$ cat src/rtl/tmds_pkg.sv
// Shared TMDS definitions: control tokens, TERC4 codewords,
// period classes and the word-alignment lock states.
package tmds_pkg;

  localparam logic [9:0] CTL_00 = 10'b1101010100;
  localparam logic [9:0] CTL_01 = 10'b0010101011;
  localparam logic [9:0] CTL_10 = 10'b0101010100;
  localparam logic [9:0] CTL_11 = 10'b1010101011;

  typedef enum logic [1:0] {
    PC_CTRL    = 2'b00,
    PC_VIDEO   = 2'b01,
    PC_DATA    = 2'b10,
    PC_INVALID = 2'b11
  } period_t;

  typedef enum logic {
    SEARCH = 1'b0,
    LOCKED = 1'b1
  } lock_state_t;

  typedef struct packed {
    logic       v;
    logic [9:0] q;
    logic       di;
    logic       is_ctl;
    logic [1:0] ctl;
    logic       is_terc;
    logic [3:0] terc;
  } s1_t;

  function automatic logic [9:0] terc4_code(input logic [3:0] d);
    logic [9:0] c;
    c = '0;
    unique case (d)
      4'h0: c = 10'b1010011100;
      4'h1: c = 10'b1001100011;
      4'h2: c = 10'b1011100100;
      4'h3: c = 10'b1011100010;
      4'h4: c = 10'b0101110001;
      4'h5: c = 10'b0100011110;
      4'h6: c = 10'b0110001110;
      4'h7: c = 10'b0100111100;
      4'h8: c = 10'b1011001100;
      4'h9: c = 10'b0100111001;
      4'hA: c = 10'b0110011100;
      4'hB: c = 10'b1011000110;
      4'hC: c = 10'b1010001110;
      4'hD: c = 10'b1001110001;
      4'hE: c = 10'b0101100011;
      4'hF: c = 10'b1011000011;
    endcase
    return c;
  endfunction

  function automatic logic [3:0] ones10(input logic [9:0] q);
    logic [3:0] n;
    n = '0;
    for (int i = 0; i < 10; i++) n = n + {3'b000, q[i]};
    return n;
  endfunction

endpackage

$ cat src/rtl/tmds_lock_fsm.sv
// Word-alignment tracker: counts control-token runs, requests
// bit-slips while searching and drops lock after a long token gap.
module tmds_lock_fsm
  import tmds_pkg::*;
#(
  parameter int CTRL_RUN     = 8,
  parameter int SLIP_TIMEOUT = 2048,
  parameter int LOCK_TIMEOUT = 65536
) (
  input  logic       clk_i,
  input  logic       rst_ni,
  input  logic       sym_v_i,
  input  logic       is_ctl_i,
  input  logic [1:0] ctl_i,
  output logic       lock_nxt_o,
  output logic       locked_o,
  output logic       bitslip_o
);

  localparam int RW = $clog2(CTRL_RUN) + 1;
  localparam int SW = $clog2(SLIP_TIMEOUT) + 1;
  localparam int GW = $clog2(LOCK_TIMEOUT) + 1;

  localparam logic [RW-1:0] RUN_MAX   = RW'(CTRL_RUN);
  localparam logic [SW-1:0] SLIP_LAST = SW'(SLIP_TIMEOUT - 1);
  localparam logic [GW-1:0] GAP_MAX   = GW'(LOCK_TIMEOUT);

  lock_state_t   st_q, st_d;
  logic [RW-1:0] run_q, run_d, run_nx;
  logic [SW-1:0] slip_q, slip_d;
  logic [GW-1:0] gap_q, gap_d, gap_nx;
  logic [1:0]    fl_q, fl_d;
  logic [1:0]    prev_q, prev_d;
  logic          bs_q, bs_d;

  always_ff @(posedge clk_i) begin
    if (!rst_ni) begin
      st_q   <= SEARCH;
      run_q  <= '0;
      slip_q <= '0;
      gap_q  <= '0;
      fl_q   <= '0;
      prev_q <= '0;
      bs_q   <= 1'b0;
    end else begin
      st_q   <= st_d;
      run_q  <= run_d;
      slip_q <= slip_d;
      gap_q  <= gap_d;
      fl_q   <= fl_d;
      prev_q <= prev_d;
      bs_q   <= bs_d;
    end
  end

  always_comb begin
    st_d   = st_q;
    run_d  = run_q;
    slip_d = slip_q;
    gap_d  = gap_q;
    fl_d   = fl_q;
    prev_d = prev_q;
    bs_d   = 1'b0;
    run_nx = '0;
    if (is_ctl_i) begin
      if (run_q != '0 && ctl_i == prev_q)
        run_nx = (&run_q) ? run_q : run_q + RW'(1);
      else
        run_nx = RW'(1);
    end
    gap_nx = is_ctl_i ? '0 :
             ((&gap_q) ? gap_q : gap_q + GW'(1));
    if (sym_v_i) begin
      unique case (st_q)
        SEARCH: begin
          // fl_q skips symbols still in flight from before a slip
          if (fl_q != 2'd0) begin
            fl_d = fl_q - 2'd1;
          end else if (run_nx >= RUN_MAX) begin
            st_d   = LOCKED;
            run_d  = '0;
            slip_d = '0;
            gap_d  = '0;
          end else if (slip_q >= SLIP_LAST) begin
            bs_d   = 1'b1;
            run_d  = '0;
            slip_d = '0;
            fl_d   = 2'd2;
          end else begin
            run_d  = run_nx;
            prev_d = ctl_i;
            slip_d = (&slip_q) ? slip_q : slip_q + SW'(1);
          end
        end
        LOCKED: begin
          if (gap_nx >= GAP_MAX) begin
            st_d   = SEARCH;
            gap_d  = '0;
            run_d  = '0;
            slip_d = '0;
            fl_d   = '0;
          end else begin
            gap_d = gap_nx;
          end
        end
      endcase
    end
  end

  assign lock_nxt_o = (st_d == LOCKED);
  assign locked_o   = (st_q == LOCKED);
  assign bitslip_o  = bs_q;

endmodule

$ cat src/rtl/tmds_decoder.sv
// Per-channel TMDS receive decoder, 2-cycle latency.
// Define DISP_CHECK_EN to build the running-disparity checker.
module tmds_decoder
  import tmds_pkg::*;
#(
  parameter int CTRL_RUN     = 8,
  parameter int SLIP_TIMEOUT = 2048,
  parameter int LOCK_TIMEOUT = 65536,
  parameter int DISP_LIMIT   = 10
) (
  input  logic       clklow,
  input  logic       reset,
  input  logic [9:0] q_in,
  input  logic       di_window,
  output logic [1:0] state,
  output logic [7:0] pix_data,
  output logic [1:0] H_VSync_Ctr,
  output logic [3:0] aux_data,
  output logic       locked,
  output logic       bitslip,
  output logic       disp_err
);

  s1_t s1_d, s1_q;

  always_comb begin
    s1_d        = '0;
    s1_d.v      = 1'b1;
    s1_d.q      = q_in;
    s1_d.di     = di_window;
    s1_d.is_ctl = 1'b1;
    unique case (1'b1)
      q_in == CTL_00: s1_d.ctl = 2'b00;
      q_in == CTL_01: s1_d.ctl = 2'b01;
      q_in == CTL_10: s1_d.ctl = 2'b10;
      q_in == CTL_11: s1_d.ctl = 2'b11;
      default:        s1_d.is_ctl = 1'b0;
    endcase
    for (int i = 0; i < 16; i++) begin
      if (q_in == terc4_code(4'(i))) begin
        s1_d.is_terc = 1'b1;
        s1_d.terc    = 4'(i);
      end
    end
  end

  always_ff @(posedge clklow) begin
    if (!reset) s1_q <= '0;
    else        s1_q <= s1_d;
  end

  logic lock_nxt;

  tmds_lock_fsm #(
    .CTRL_RUN    (CTRL_RUN),
    .SLIP_TIMEOUT(SLIP_TIMEOUT),
    .LOCK_TIMEOUT(LOCK_TIMEOUT)
  ) u_lock (
    .clk_i     (clklow),
    .rst_ni    (reset),
    .sym_v_i   (s1_q.v),
    .is_ctl_i  (s1_q.is_ctl),
    .ctl_i     (s1_q.ctl),
    .lock_nxt_o(lock_nxt),
    .locked_o  (locked),
    .bitslip_o (bitslip)
  );

  period_t    cls, st_d, st_q;
  logic [7:0] qd, vid;
  logic [7:0] pix_d, pix_q;
  logic [1:0] hv_d, hv_q;
  logic [3:0] aux_d, aux_q;

  always_comb begin
    qd     = s1_q.q[9] ? ~s1_q.q[7:0] : s1_q.q[7:0];
    vid    = '0;
    vid[0] = qd[0];
    for (int i = 1; i < 8; i++)
      vid[i] = s1_q.q[8] ? (qd[i] ^ qd[i-1]) : ~(qd[i] ^ qd[i-1]);
    cls   = PC_VIDEO;
    pix_d = pix_q;
    hv_d  = hv_q;
    aux_d = aux_q;
    priority case (1'b1)
      s1_q.is_ctl: begin
        cls  = PC_CTRL;
        hv_d = s1_q.ctl;
      end
      s1_q.di && s1_q.is_terc: begin
        cls   = PC_DATA;
        aux_d = s1_q.terc;
      end
      s1_q.di: cls = PC_INVALID;
      default: pix_d = vid;
    endcase
    // class follows the lock decision taken for this same symbol
    st_d = lock_nxt ? cls : PC_INVALID;
  end

  always_ff @(posedge clklow) begin
    if (!reset) begin
      st_q  <= PC_CTRL;
      pix_q <= '0;
      hv_q  <= '0;
      aux_q <= '0;
    end else if (s1_q.v) begin
      st_q  <= st_d;
      pix_q <= pix_d;
      hv_q  <= hv_d;
      aux_q <= aux_d;
    end
  end

  assign state       = st_q;
  assign pix_data    = pix_q;
  assign H_VSync_Ctr = hv_q;
  assign aux_data    = aux_q;

`ifdef DISP_CHECK_EN
  localparam int AW = $clog2(DISP_LIMIT + 11) + 2;
  localparam logic signed [AW-1:0] LIM = AW'(DISP_LIMIT);

  logic signed [AW-1:0] acc_q, acc_d, acc_s;
  logic signed [5:0]    sym_disp;
  logic                 err_q, err_d;

  always_comb begin
    sym_disp = $signed({1'b0, ones10(s1_q.q), 1'b0}) - 6'sd10;
    acc_s    = acc_q + AW'(sym_disp);
    acc_d    = acc_q;
    err_d    = err_q;
    // once flagged the sum is frozen; only a control token clears it
    if (s1_q.is_ctl) begin
      acc_d = '0;
      err_d = 1'b0;
    end else if (s1_q.di) begin
      acc_d = '0;
    end else if (!err_q) begin
      acc_d = acc_s;
      err_d = (acc_s > LIM) || (acc_s < -LIM);
    end
  end

  always_ff @(posedge clklow) begin
    if (!reset) begin
      acc_q <= '0;
      err_q <= 1'b0;
    end else if (s1_q.v) begin
      acc_q <= acc_d;
      err_q <= err_d;
    end
  end

  assign disp_err = err_q;
`else
  assign disp_err = (DISP_LIMIT < 0);
`endif

endmodule

$ cat config.mk
export PLATFORM = asap7
export DESIGN_NAME = tmds_decoder
export DESIGN_NICKNAME = d
export VERILOG_FILES = /design/src/rtl/tmds_pkg.sv /design/src/rtl/tmds_lock_fsm.sv /design/src/rtl/tmds_decoder.sv
export SDC_FILE = /design/constraint.sdc
export NUM_CORES = 1
export LEC_CHECK = 0
export BUFFER_PORTS_ARGS = -buffer_cell BUFx2_ASAP7_75t_R
export CORE_MARGIN = 1
export CORE_UTILIZATION = 50
export CORNER = WC
export DETAILED_ROUTE_END_ITERATION = 8
export PLACE_DENSITY = 0.7
export SYNTH_ARGS = -nofsm -noshare
export SYNTH_HDL_FRONTEND = slang
export SYNTH_SLANG_ARGS = --single-unit
$ cat constraint.sdc
# times in ps, capacitances in fF
create_clock -name clklow -period 590 [get_ports clklow]
set_clock_uncertainty 5 [all_clocks]
set_input_delay 59 -clock clklow [delete_from_list [all_inputs] [get_ports clklow]]
set_output_delay 59 -clock clklow [all_outputs]
set_load 0.5 [all_outputs]
==> results.yml, run 1 <==
status:
  outcome: "complete, no violations"
synth:
  netlist_area_um2: 54.6
  postSynthCellCount: 428
  synth_ff_type: "DFFHQNx1"
  avgSynthCellArea_um2: 0.128
  synth_top_area_share_pct: 38.4
  synth.yosys.warnings: 1
  ys_seq_area_share_pct: 38.4
  yosys.area.top_type: "DFFHQNx1"
  synth_area_leaders: "DFFHQNx1 38%, OA211x2 5.6%, BUFx2 5.2%"
  synth.distinct_cells: 30
  yosys_register_bits: 72
  async_flop_share_pct: 0
  synth_nets: 441
setup_path:
  slowest_delay_ps: 108
  crit_path_max_fanout: 11
  crit_path_top_delay_cell: "DFFHQNx1"
  crit_path_start_kind: "register"
  critical_path_class: "register to register"
  critPathRequiredTime_ps: 660
  path_cells: "OR4x1, OR5x1, AO21x1, BUFx3, OAI21x1, OA211x2"
  critPathCaptureType: "register"
  cp.arrival_ps: 587
floorplan:
  row_count: 38
  coreArea_um2: 107
  io_pins: 32
  dieArea_um2: 155
  die_x_um: 12.5
  die_y_um: 12.5
  start_util_pct: 51.1
timing:
  slew_headroom_pct: 25.3
  fin_setup_tns_ps: 0
  hold_violations: 0
  final-setup-viol-count: 0
  maxSlewViolCount: 0
  fmax_ghz: 1.94
  rsz0062_at_grt: "false"
  fin_crit_sh_pct: 87.6
  fin_crit_ps: 517
  tightestPinTransition_ps: 239
routing:
  dr.pass1.iters: 4
  dr_total_vias: 3572
  drcViolationCount: 0
  drtIter0Drc: 64
  wl_per_cell_um: 1.66
  via_per_inst: 6.90
  wirelength_um: 861
  ant_nets: 0
hold_path:
  hp-class: "primary input to register"
global_routing:
  grt_pass1_vias: 3374
  grt.overflow.total: 0
  track_usage_pct: 7.41
  grt_max_degree: 50
  grt_pass1_wl_um: 1510
clock_network:
  clkLatencyLatePin_ps: 97
  cts.repair.resized: 0
  htreeDepth: 3
  postCtsSetupRepairBufs: 0
  cts_hold_buf: 9
  cts_buffers: 9
  clock-sinks: 72
  tritoncts: "built"
  cts_root_buffer: "BUFx2"
  clockBufferDepth: 2
  clkTransAtPathRegs_ps: 50
placed_design:
  numPortBuffers: 30
  hpwl_um: 629
  gp_congestion: 0.550
pwr:
  ir_worst_vdd_mv: 1.61
  p_per_area_mw_per_mm2: 3710
  leakage_nw: 704
  power_mw: 0.215
final_layout:
  syn_to_final_growth_pct: 6.17
  drive_above_1_share_pct: 37.8
  diodes: 0
  nFillCells: 541
  nNetsFinal: 450
flow_run:
  maxCapViolations: 0
[cells in the mapped netlist (5+ instances only)]
master / count
AND2x2: 31
AND3x1: 24
AND4x1: 15
AND5x1: 9
AO21x1: 9
AOI21x1: 8
BUFx2: 39
BUFx3: 8
DFFHQNx1: 72
INVx1: 42
NAND2x1: 22
NOR2x1: 11
OA211x2: 26
OA21x2: 15
OAI21x1: 15
OR2x2: 8
OR3x1: 16
OR4x1: 16
OR5x1: 5
XNOR2x2: 11
XOR2x2: 11
[area by class of cell]
| type | count | area (µm²) | share of cell area (%) |
|---|---|---|---|
| Clock inverter | 1 | 0.0729 | 0.126 |
| Tie cell | 1 | 0.0437 | 0.0754 |
| Sequential cell | 72 | 21.0 | 36.2 |
| Inverter | 42 | 1.84 | 3.17 |
| Timing Repair Buffer | 47 | 3.44 | 5.93 |
| Clock buffer | 15 | 1.44 | 2.49 |
| Tap cell | 76 | 2.22 | 3.82 |
| Multi-Input combinational cell | 264 | 27.9 | 48.2 |
[power by group]
group	internal, mW	switching (mW)
Sequential	0.116	0.00299
Combinational	0.0142	0.0130
Clock	0.0309	0.0368
Total	0.161	0.0528
[layer usage]
layer	part of all wire, %	routed length (µm)	global-route usage (%)	vias up
M1	-	-	-	1482
M2	42	360	17.2	1880
M3	47	401	13.9	181
M4	7.5	65	2.66	29
M5	3.9	34	2.69	0
M6	0	0	0	0
M7	0	0	0	-
[worst max-delay path: cells and delay by family (launching register included)]
kind | cells | cell delay [ps]
AO/OA/AOI/OAI | 3 | 146
buffers and inverters | 1 | 65
flip-flops | 1 | 108
AND/OR/NAND/NOR | 2 | 171
[kinds of logic after synthesis]
family	share of synthesized area [%]
buffers and inverters	10.3
AND/OR/NAND/NOR	27.3
other	0.0801
flip-flops	38.4
XOR/XNOR	6.46
AO/OA/AOI/OAI	17.4
[path summary, 6_finish.rpt]
kind / end / cells past startpoint / slack [ps] / startpoint
hold reg to reg: u_lock.slip_q[6] / 1 / 74 / u_lock.slip_q[6]
setup reg to reg: u_lock.slip_q[4] / 6 / 73 / u_lock.gap_q[0]
hold / removal: s1_q[13] / 3 / 19 / q_in[4]
setup / recovery: u_lock.slip_q[4] / 6 / 73 / u_lock.gap_q[0]
[cell usage in the layout (no fill, tap or decap)]
master     n
DFFHQNx1  72
BUFx2     57
INVx1     42
AND2x2    31
OA211x2   26
AND3x1    24
NAND2x1   22
OR4x1     16
OR3x1     16
OAI21x1   15
OA21x2    15
AND4x1    15
XOR2x2    11
NOR2x1    11
XNOR2x2   11
AO21x1     9
AND5x1     9
OR2x2      8
AOI21x1    8
OR5x1      5
AO32x1     4
NOR3x1     2
OA31x2     2
AO22x1     2
BUFx10     2
BUFx4f     2
AOI22x1    1
AO221x1    1
TIELOx1    1
INVx3      1
BUFx3      1
[metrics by stage]
step	hold WS, ps	setup slack [ps]	utilization, %	instances	instance area, µm²
4_1_cts	3.14	75.3	54.0	515	57.8
2_1_floorplan	38.0	109	-	428	54.6
3_5_place_dp	75.1	81.8	52.0	490	55.6
5_1_grt	7.74	54.4	54.2	518	58.0
3_3_place_gp	73.4	87.6	52.0	490	55.6
6_report	18.9	73.3	54.2	518	58.0
[flip-flops by register name (all words and copies together), names as in the netlist]
name              count
u_lock.locked_o       1
u_lock.slip_q        11
u_lock.bitslip_o      1
u_lock.gap_q         16
H_VSync_Ctr           2
u_lock.fl_q           2
pix_data              8
u_lock.run_q          3
aux_data              4
u_lock.prev_q         2
s1_q                 20
state                 2
(Power assumes the default switching activity.)
==> inputs of run 2 (changes only) <==
==> constraint.sdc (replaced) <==
# times in ps, capacitances in fF
create_clock -name clklow -period 570 [get_ports clklow]
set_clock_uncertainty 5 [all_clocks]
set_input_delay 57 -clock clklow [delete_from_list [all_inputs] [get_ports clklow]]
set_output_delay 57 -clock clklow [all_outputs]
set_load 0.5 [all_outputs]
==> run 2 against run 1 <==
Sequential share of layout area hardly changed. First-iteration DRC count grew 13%. Combinational power grew 3%. Critical endpoint is now u_lock.slip_q[1]. Largest cell class unchanged. Highest routed layer unchanged.
==> results.yml, run 2 (synthesized netlist as in run 1, its figures left out) <==
timing:
  fin_crit_sh_pct: 92.7
  rsz0062_at_grt: "false"
  fmax_ghz: 1.89
  final-setup-viol-count: 0
  tightestPinTransition_ps: 246
  fin_crit_ps: 528
  hold_violations: 0
  fin_setup_tns_ps: 0
  maxSlewViolCount: 0
  hold_ws_ps: 15.3
  fin_ws_ps: 41.7
  slew_headroom_pct: 23.1
clock_network:
  cts_hold_buf: 10
  postCtsSetupRepairBufs: 0
  cts_buffers: 9
  clock-sinks: 72
  cts.repair.resized: 0
  htreeDepth: 3
  cts_root_buffer: "BUFx2"
  clkLatencyLatePin_ps: 97
  tritoncts: "built"
  clockBufferDepth: 2
  clkTransAtPathRegs_ps: 53
final_layout:
  final_cell_count_no_fill: 518
  layout_commonest_cell: "DFFHQNx1"
  largest_reg_flops: 20
  mostFrequentLayoutCells: "72 x DFFHQNx1, 58 x BUFx2, 42 x INVx1"
  reg_top3: "s1_q x20, u_lock.gap_q x16, u_lock.slip_q x11"
  diodes: 0
  utilization_pct: 54.2
  drive_above_1_share_pct: 37.8
  nNetsFinal: 450
  syn_to_final_growth_pct: 6.14
  stdcell_area_um2: 58.0
  top_register: "s1_q"
floorplan:
  start_util_pct: 51.1
  die_y_um: 12.5
  coreArea_um2: 107
  dieArea_um2: 155
  io_pins: 32
  row_count: 38
  die_x_um: 12.5
routing:
  wl_per_cell_um: 1.65
  via_per_inst: 6.91
  drtIter0Drc: 72
  drcViolationCount: 0
  dr_total_vias: 3578
  dr.pass1.iters: 4
  ant_nets: 0
  wirelength_um: 853
pwr:
  leakage_nw: 703
  p_per_area_mw_per_mm2: 3840
  ir_worst_vdd_mv: 1.84
  power_mw: 0.223
global_routing:
  grt_max_degree: 50
  track_usage_pct: 7.01
  grt_pass1_wl_um: 1430
  grt_pass1_vias: 3312
  grt.overflow.total: 0
flow_run:
  maxCapViolations: 0
placed_design:
  numPortBuffers: 30
  dp.cells: 490
  placedInstanceArea_um2: 55.6
  gp_congestion: 0.551
  dp_slack_ps: 50.7
  hpwl_um: 611
hold_path:
  hold_start: "q_in[4]"
  hp-class: "primary input to register"
setup_path:
  cp-startpoint: "u_lock.gap_q[0]"
  critPathRequiredTime_ps: 640
  crit_path_start_kind: "register"
  r2r-start: "u_lock.gap_q[0]"
  critical_path_class: "register to register"
  critPathCaptureType: "register"
  cp.arrival_ps: 598
  crit_path_max_fanout: 13
status:
  outcome: "complete, no violations"
[run 2: cell types whose count changed in the layout (fill, tap and decap cells not counted)]
cell	before	now
BUFx3	1	0
BUFx2	57	58
[run 2: final timing paths]
path	end	depth (start not counted)	slack (ps)
worst max-delay path	u_lock.slip_q[1]	6	42
worst max register to register	u_lock.slip_q[1]	6	42
worst min register to register	u_lock.slip_q[6]	1	72
worst min-delay path	s1_q[13]	3	15
[run 2: critical path: stages (launching register included)]
cell and delay [ps]:
DFFHQNx1 109, OR4x1 83, OR5x1 88, AO21x1 88, BUFx2 69, OAI21x1 21
OA211x2 42
[run 2: area by class of cell]
type	instances	area, µm²
inverters	42	1.84
multi-input cells	264	27.9
tie cells	1	0.0437
well taps	76	2.22
clock inverters	1	0.0729
flip-flops and latches	72	21.0
fillers	529	49.0
repair buffers	47	3.43
clock buffers	15	1.44
[run 2: metal layers]
layer	routed length, µm	up-vias	share of wire, %	track usage, %
M5	30	0	3.5	2.45
M1	-	1482	-	-
M2	360	1895	42	16.4
M7	0	-	0	0
M3	391	174	46	13.0
M4	71	27	8.3	2.66
M6	0	0	0	0
[run 2: report_power, final]
part | switching, mW | leakage [nW] | internal (mW) | total (mW)
combinational | 0.0134 | 490 | 0.0146 | 0.0286
sequential | 0.00313 | 190 | 0.120 | 0.124
clock | 0.0383 | 23.7 | 0.0320 | 0.0703
==> inputs of run 3 (changes only) <==
--- a/config.mk
+++ b/config.mk
@@ -7,10 +7,9 @@
 export LEC_CHECK = 0
 export BUFFER_PORTS_ARGS = -buffer_cell BUFx2_ASAP7_75t_R
 export CORE_MARGIN = 1
-export CORE_UTILIZATION = 50
+export CORE_UTILIZATION = 40
 export CORNER = WC
 export DETAILED_ROUTE_END_ITERATION = 8
-export PLACE_DENSITY = 0.7
 export SYNTH_ARGS = -nofsm -noshare
 export SYNTH_HDL_FRONTEND = slang
 export SYNTH_SLANG_ARGS = --single-unit
==> constraint.sdc (replaced) <==
# times in ps, capacitances in fF
create_clock -name clklow -period 436 [get_ports clklow]
set_clock_uncertainty 5 [all_clocks]
set_input_delay 43.6 -clock clklow [delete_from_list [all_inputs] [get_ports clklow]]
set_output_delay 43.6 -clock clklow [all_outputs]
set_load 0.5 [all_outputs]
==> run 3 against run 2 <==
Sequential power grew 30%. Register-to-register slack lost 33 ps. Non-clock buffer count increased by 54. Worst hold slack got worse by 6.1 ps. Core utilization shrank 6.6 points. First-iteration DRC count increased by 22%. Sequential share of layout area is 2.7 points lower. Wire length increased by 6.2%. Worst setup slack got worse by 33 ps. Critical path type unchanged. Critical endpoint is now u_lock.gap_q[10].
==> results.yml, run 3 (synthesized netlist as in run 1, its figures left out) <==
global_routing:
  grt.overflow.total: 0
  grt_max_degree: 30
  grt_pass1_wl_um: 1540
  track_usage_pct: 6.18
  grt_pass1_vias: 3650
final_layout:
  top_register: "s1_q"
  nNetsFinal: 504
  diodes: 0
  reg_top3: "s1_q x20, u_lock.gap_q x16, u_lock.slip_q x11"
  largest_reg_flops: 20
  drive_above_1_share_pct: 44.6
  layout_commonest_cell: "BUFx2"
  mostFrequentLayoutCells: "93 x BUFx2, 72 x DFFHQNx1, 42 x INVx1"
  syn_to_final_growth_pct: 14.8
  utilization_pct: 47.6
floorplan:
  die_x_um: 13.7
  coreArea_um2: 132
  die_y_um: 13.7
  dieArea_um2: 187
  row_count: 42
  io_pins: 32
  start_util_pct: 41.5
setup_path:
  cp.arrival_ps: 494
  path_cells: "OR4x1, BUFx6f, OR2x2, OR5x1, XOR2x2, AND2x2"
  crit_path_start_kind: "register"
  rrSetupSlack_ps: 9
  r2r-start: "u_lock.gap_q[3]"
  critPathRequiredTime_ps: 503
  critPathCaptureType: "register"
  crit_path_max_fanout: 5
  critical_path_class: "register to register"
  slowest_delay_ps: 88
  cp-startpoint: "u_lock.gap_q[3]"
  crit_path_top_delay_cell: "OR5x1"
pwr:
  leakage_nw: 797
  power_mw: 0.309
  p_per_area_mw_per_mm2: 4930
  ir_worst_vdd_mv: 2.09
routing:
  drcViolationCount: 0
  wirelength_um: 906
  dr.pass1.iters: 4
  wl_per_cell_um: 1.56
  ant_nets: 0
  via_per_inst: 6.51
  drtIter0Drc: 88
  dr_total_vias: 3767
placed_design:
  numPortBuffers: 30
  hpwl_um: 692
  gp_congestion: 0.562
timing:
  slew_headroom_pct: 56.2
  fin_crit_sh_pct: 98.0
  final-setup-viol-count: 0
  rsz0062_at_grt: "true"
  maxSlewViolCount: 0
  tightestPinTransition_ps: 140
  fmax_ghz: 2.34
  hold_violations: 0
  fin_crit_ps: 427
clock_network:
  clockBufferDepth: 2
  tritoncts: "built"
  clkLatencyLatePin_ps: 94
  clock-sinks: 72
  htreeDepth: 3
  cts_buffers: 9
  cts_root_buffer: "BUFx4"
  clkTransAtPathRegs_ps: 36
status:
  outcome: "complete, no violations"
hold_path:
  hold_start: "q_in[4]"
  hp-class: "primary input to register"
flow_run:
  maxCapViolations: 0
[run 3: cell count changes in the layout (fill, tap and decap cells not counted), sizes merged]
| cell | change |
|---|---|
| INV | +3 |
| BUF | +50 |
[run 3: through the flow]
step | hold slack (ps) | instance area (µm²) | setup slack, ps | cells | setup TNS, ps
floorplan | 22.6 | 54.8 | -35.0 | 428 | -410
global placement | 72.7 | 59.7 | 0.0550 | 548 | 0
detailed placement | 73.3 | 59.7 | -6.51 | 548 | -21.1
CTS | 5.45 | 62.4 | 4.32 | 576 | 0
global route | 1.07 | 62.7 | -0.453 | 579 | -0.453
finish | 9.14 | 62.7 | 8.84 | 579 | 0
[run 3: per-layer routing]
layer	wire length (µm)	vias to the layer above	global-route usage, %
M1	-	1589	-
M2	370	1991	12.9
M3	444	146	12.2
M4	46	41	1.79
M5	44	0	3.43
M6	0	0	0
M7	0	-	0
[run 3: power breakdown]
group | internal, mW | total, mW | switching (mW)
clock | 0.0522 | 0.107 | 0.0549
sequential | 0.158 | 0.161 | 0.00284
combinational | 0.0214 | 0.0413 | 0.0193
[run 3: final cells by class]
type	count	area, µm²
Tap cell	84	2.45
Timing Repair Buffer	101	7.70
Tie cell	1	0.0437
Fill cell	674	68.9
Clock buffer	11	1.43
Multi-Input combinational cell	264	27.9
Inverter	42	1.84
Clock inverter	4	0.321
Sequential cell	72	21.0
[run 3: final timing paths]
check | to | depth (start not counted)
max | u_lock.gap_q[10] | 6
min | s1_q[13] | 3
min reg2reg | u_lock.slip_q[6] | 1
max reg2reg | u_lock.gap_q[10] | 6
[run 3: what timing repair did]
action                                  CTS  global route
endpoints found under the setup margin    7             8
pin swaps                                 0             7
hold buffers                             13             0
hold endpoints to repair                 12             0
resized for setup                         1             4
setup buffers                             0             3
[run 3: worst max-delay path, delay by kind of cell, from the launching register on]
family        cells  cell delay [ps]
xor+xnor          1               56
buf+inv           1               34
flops             1               85
simple gates      4              225
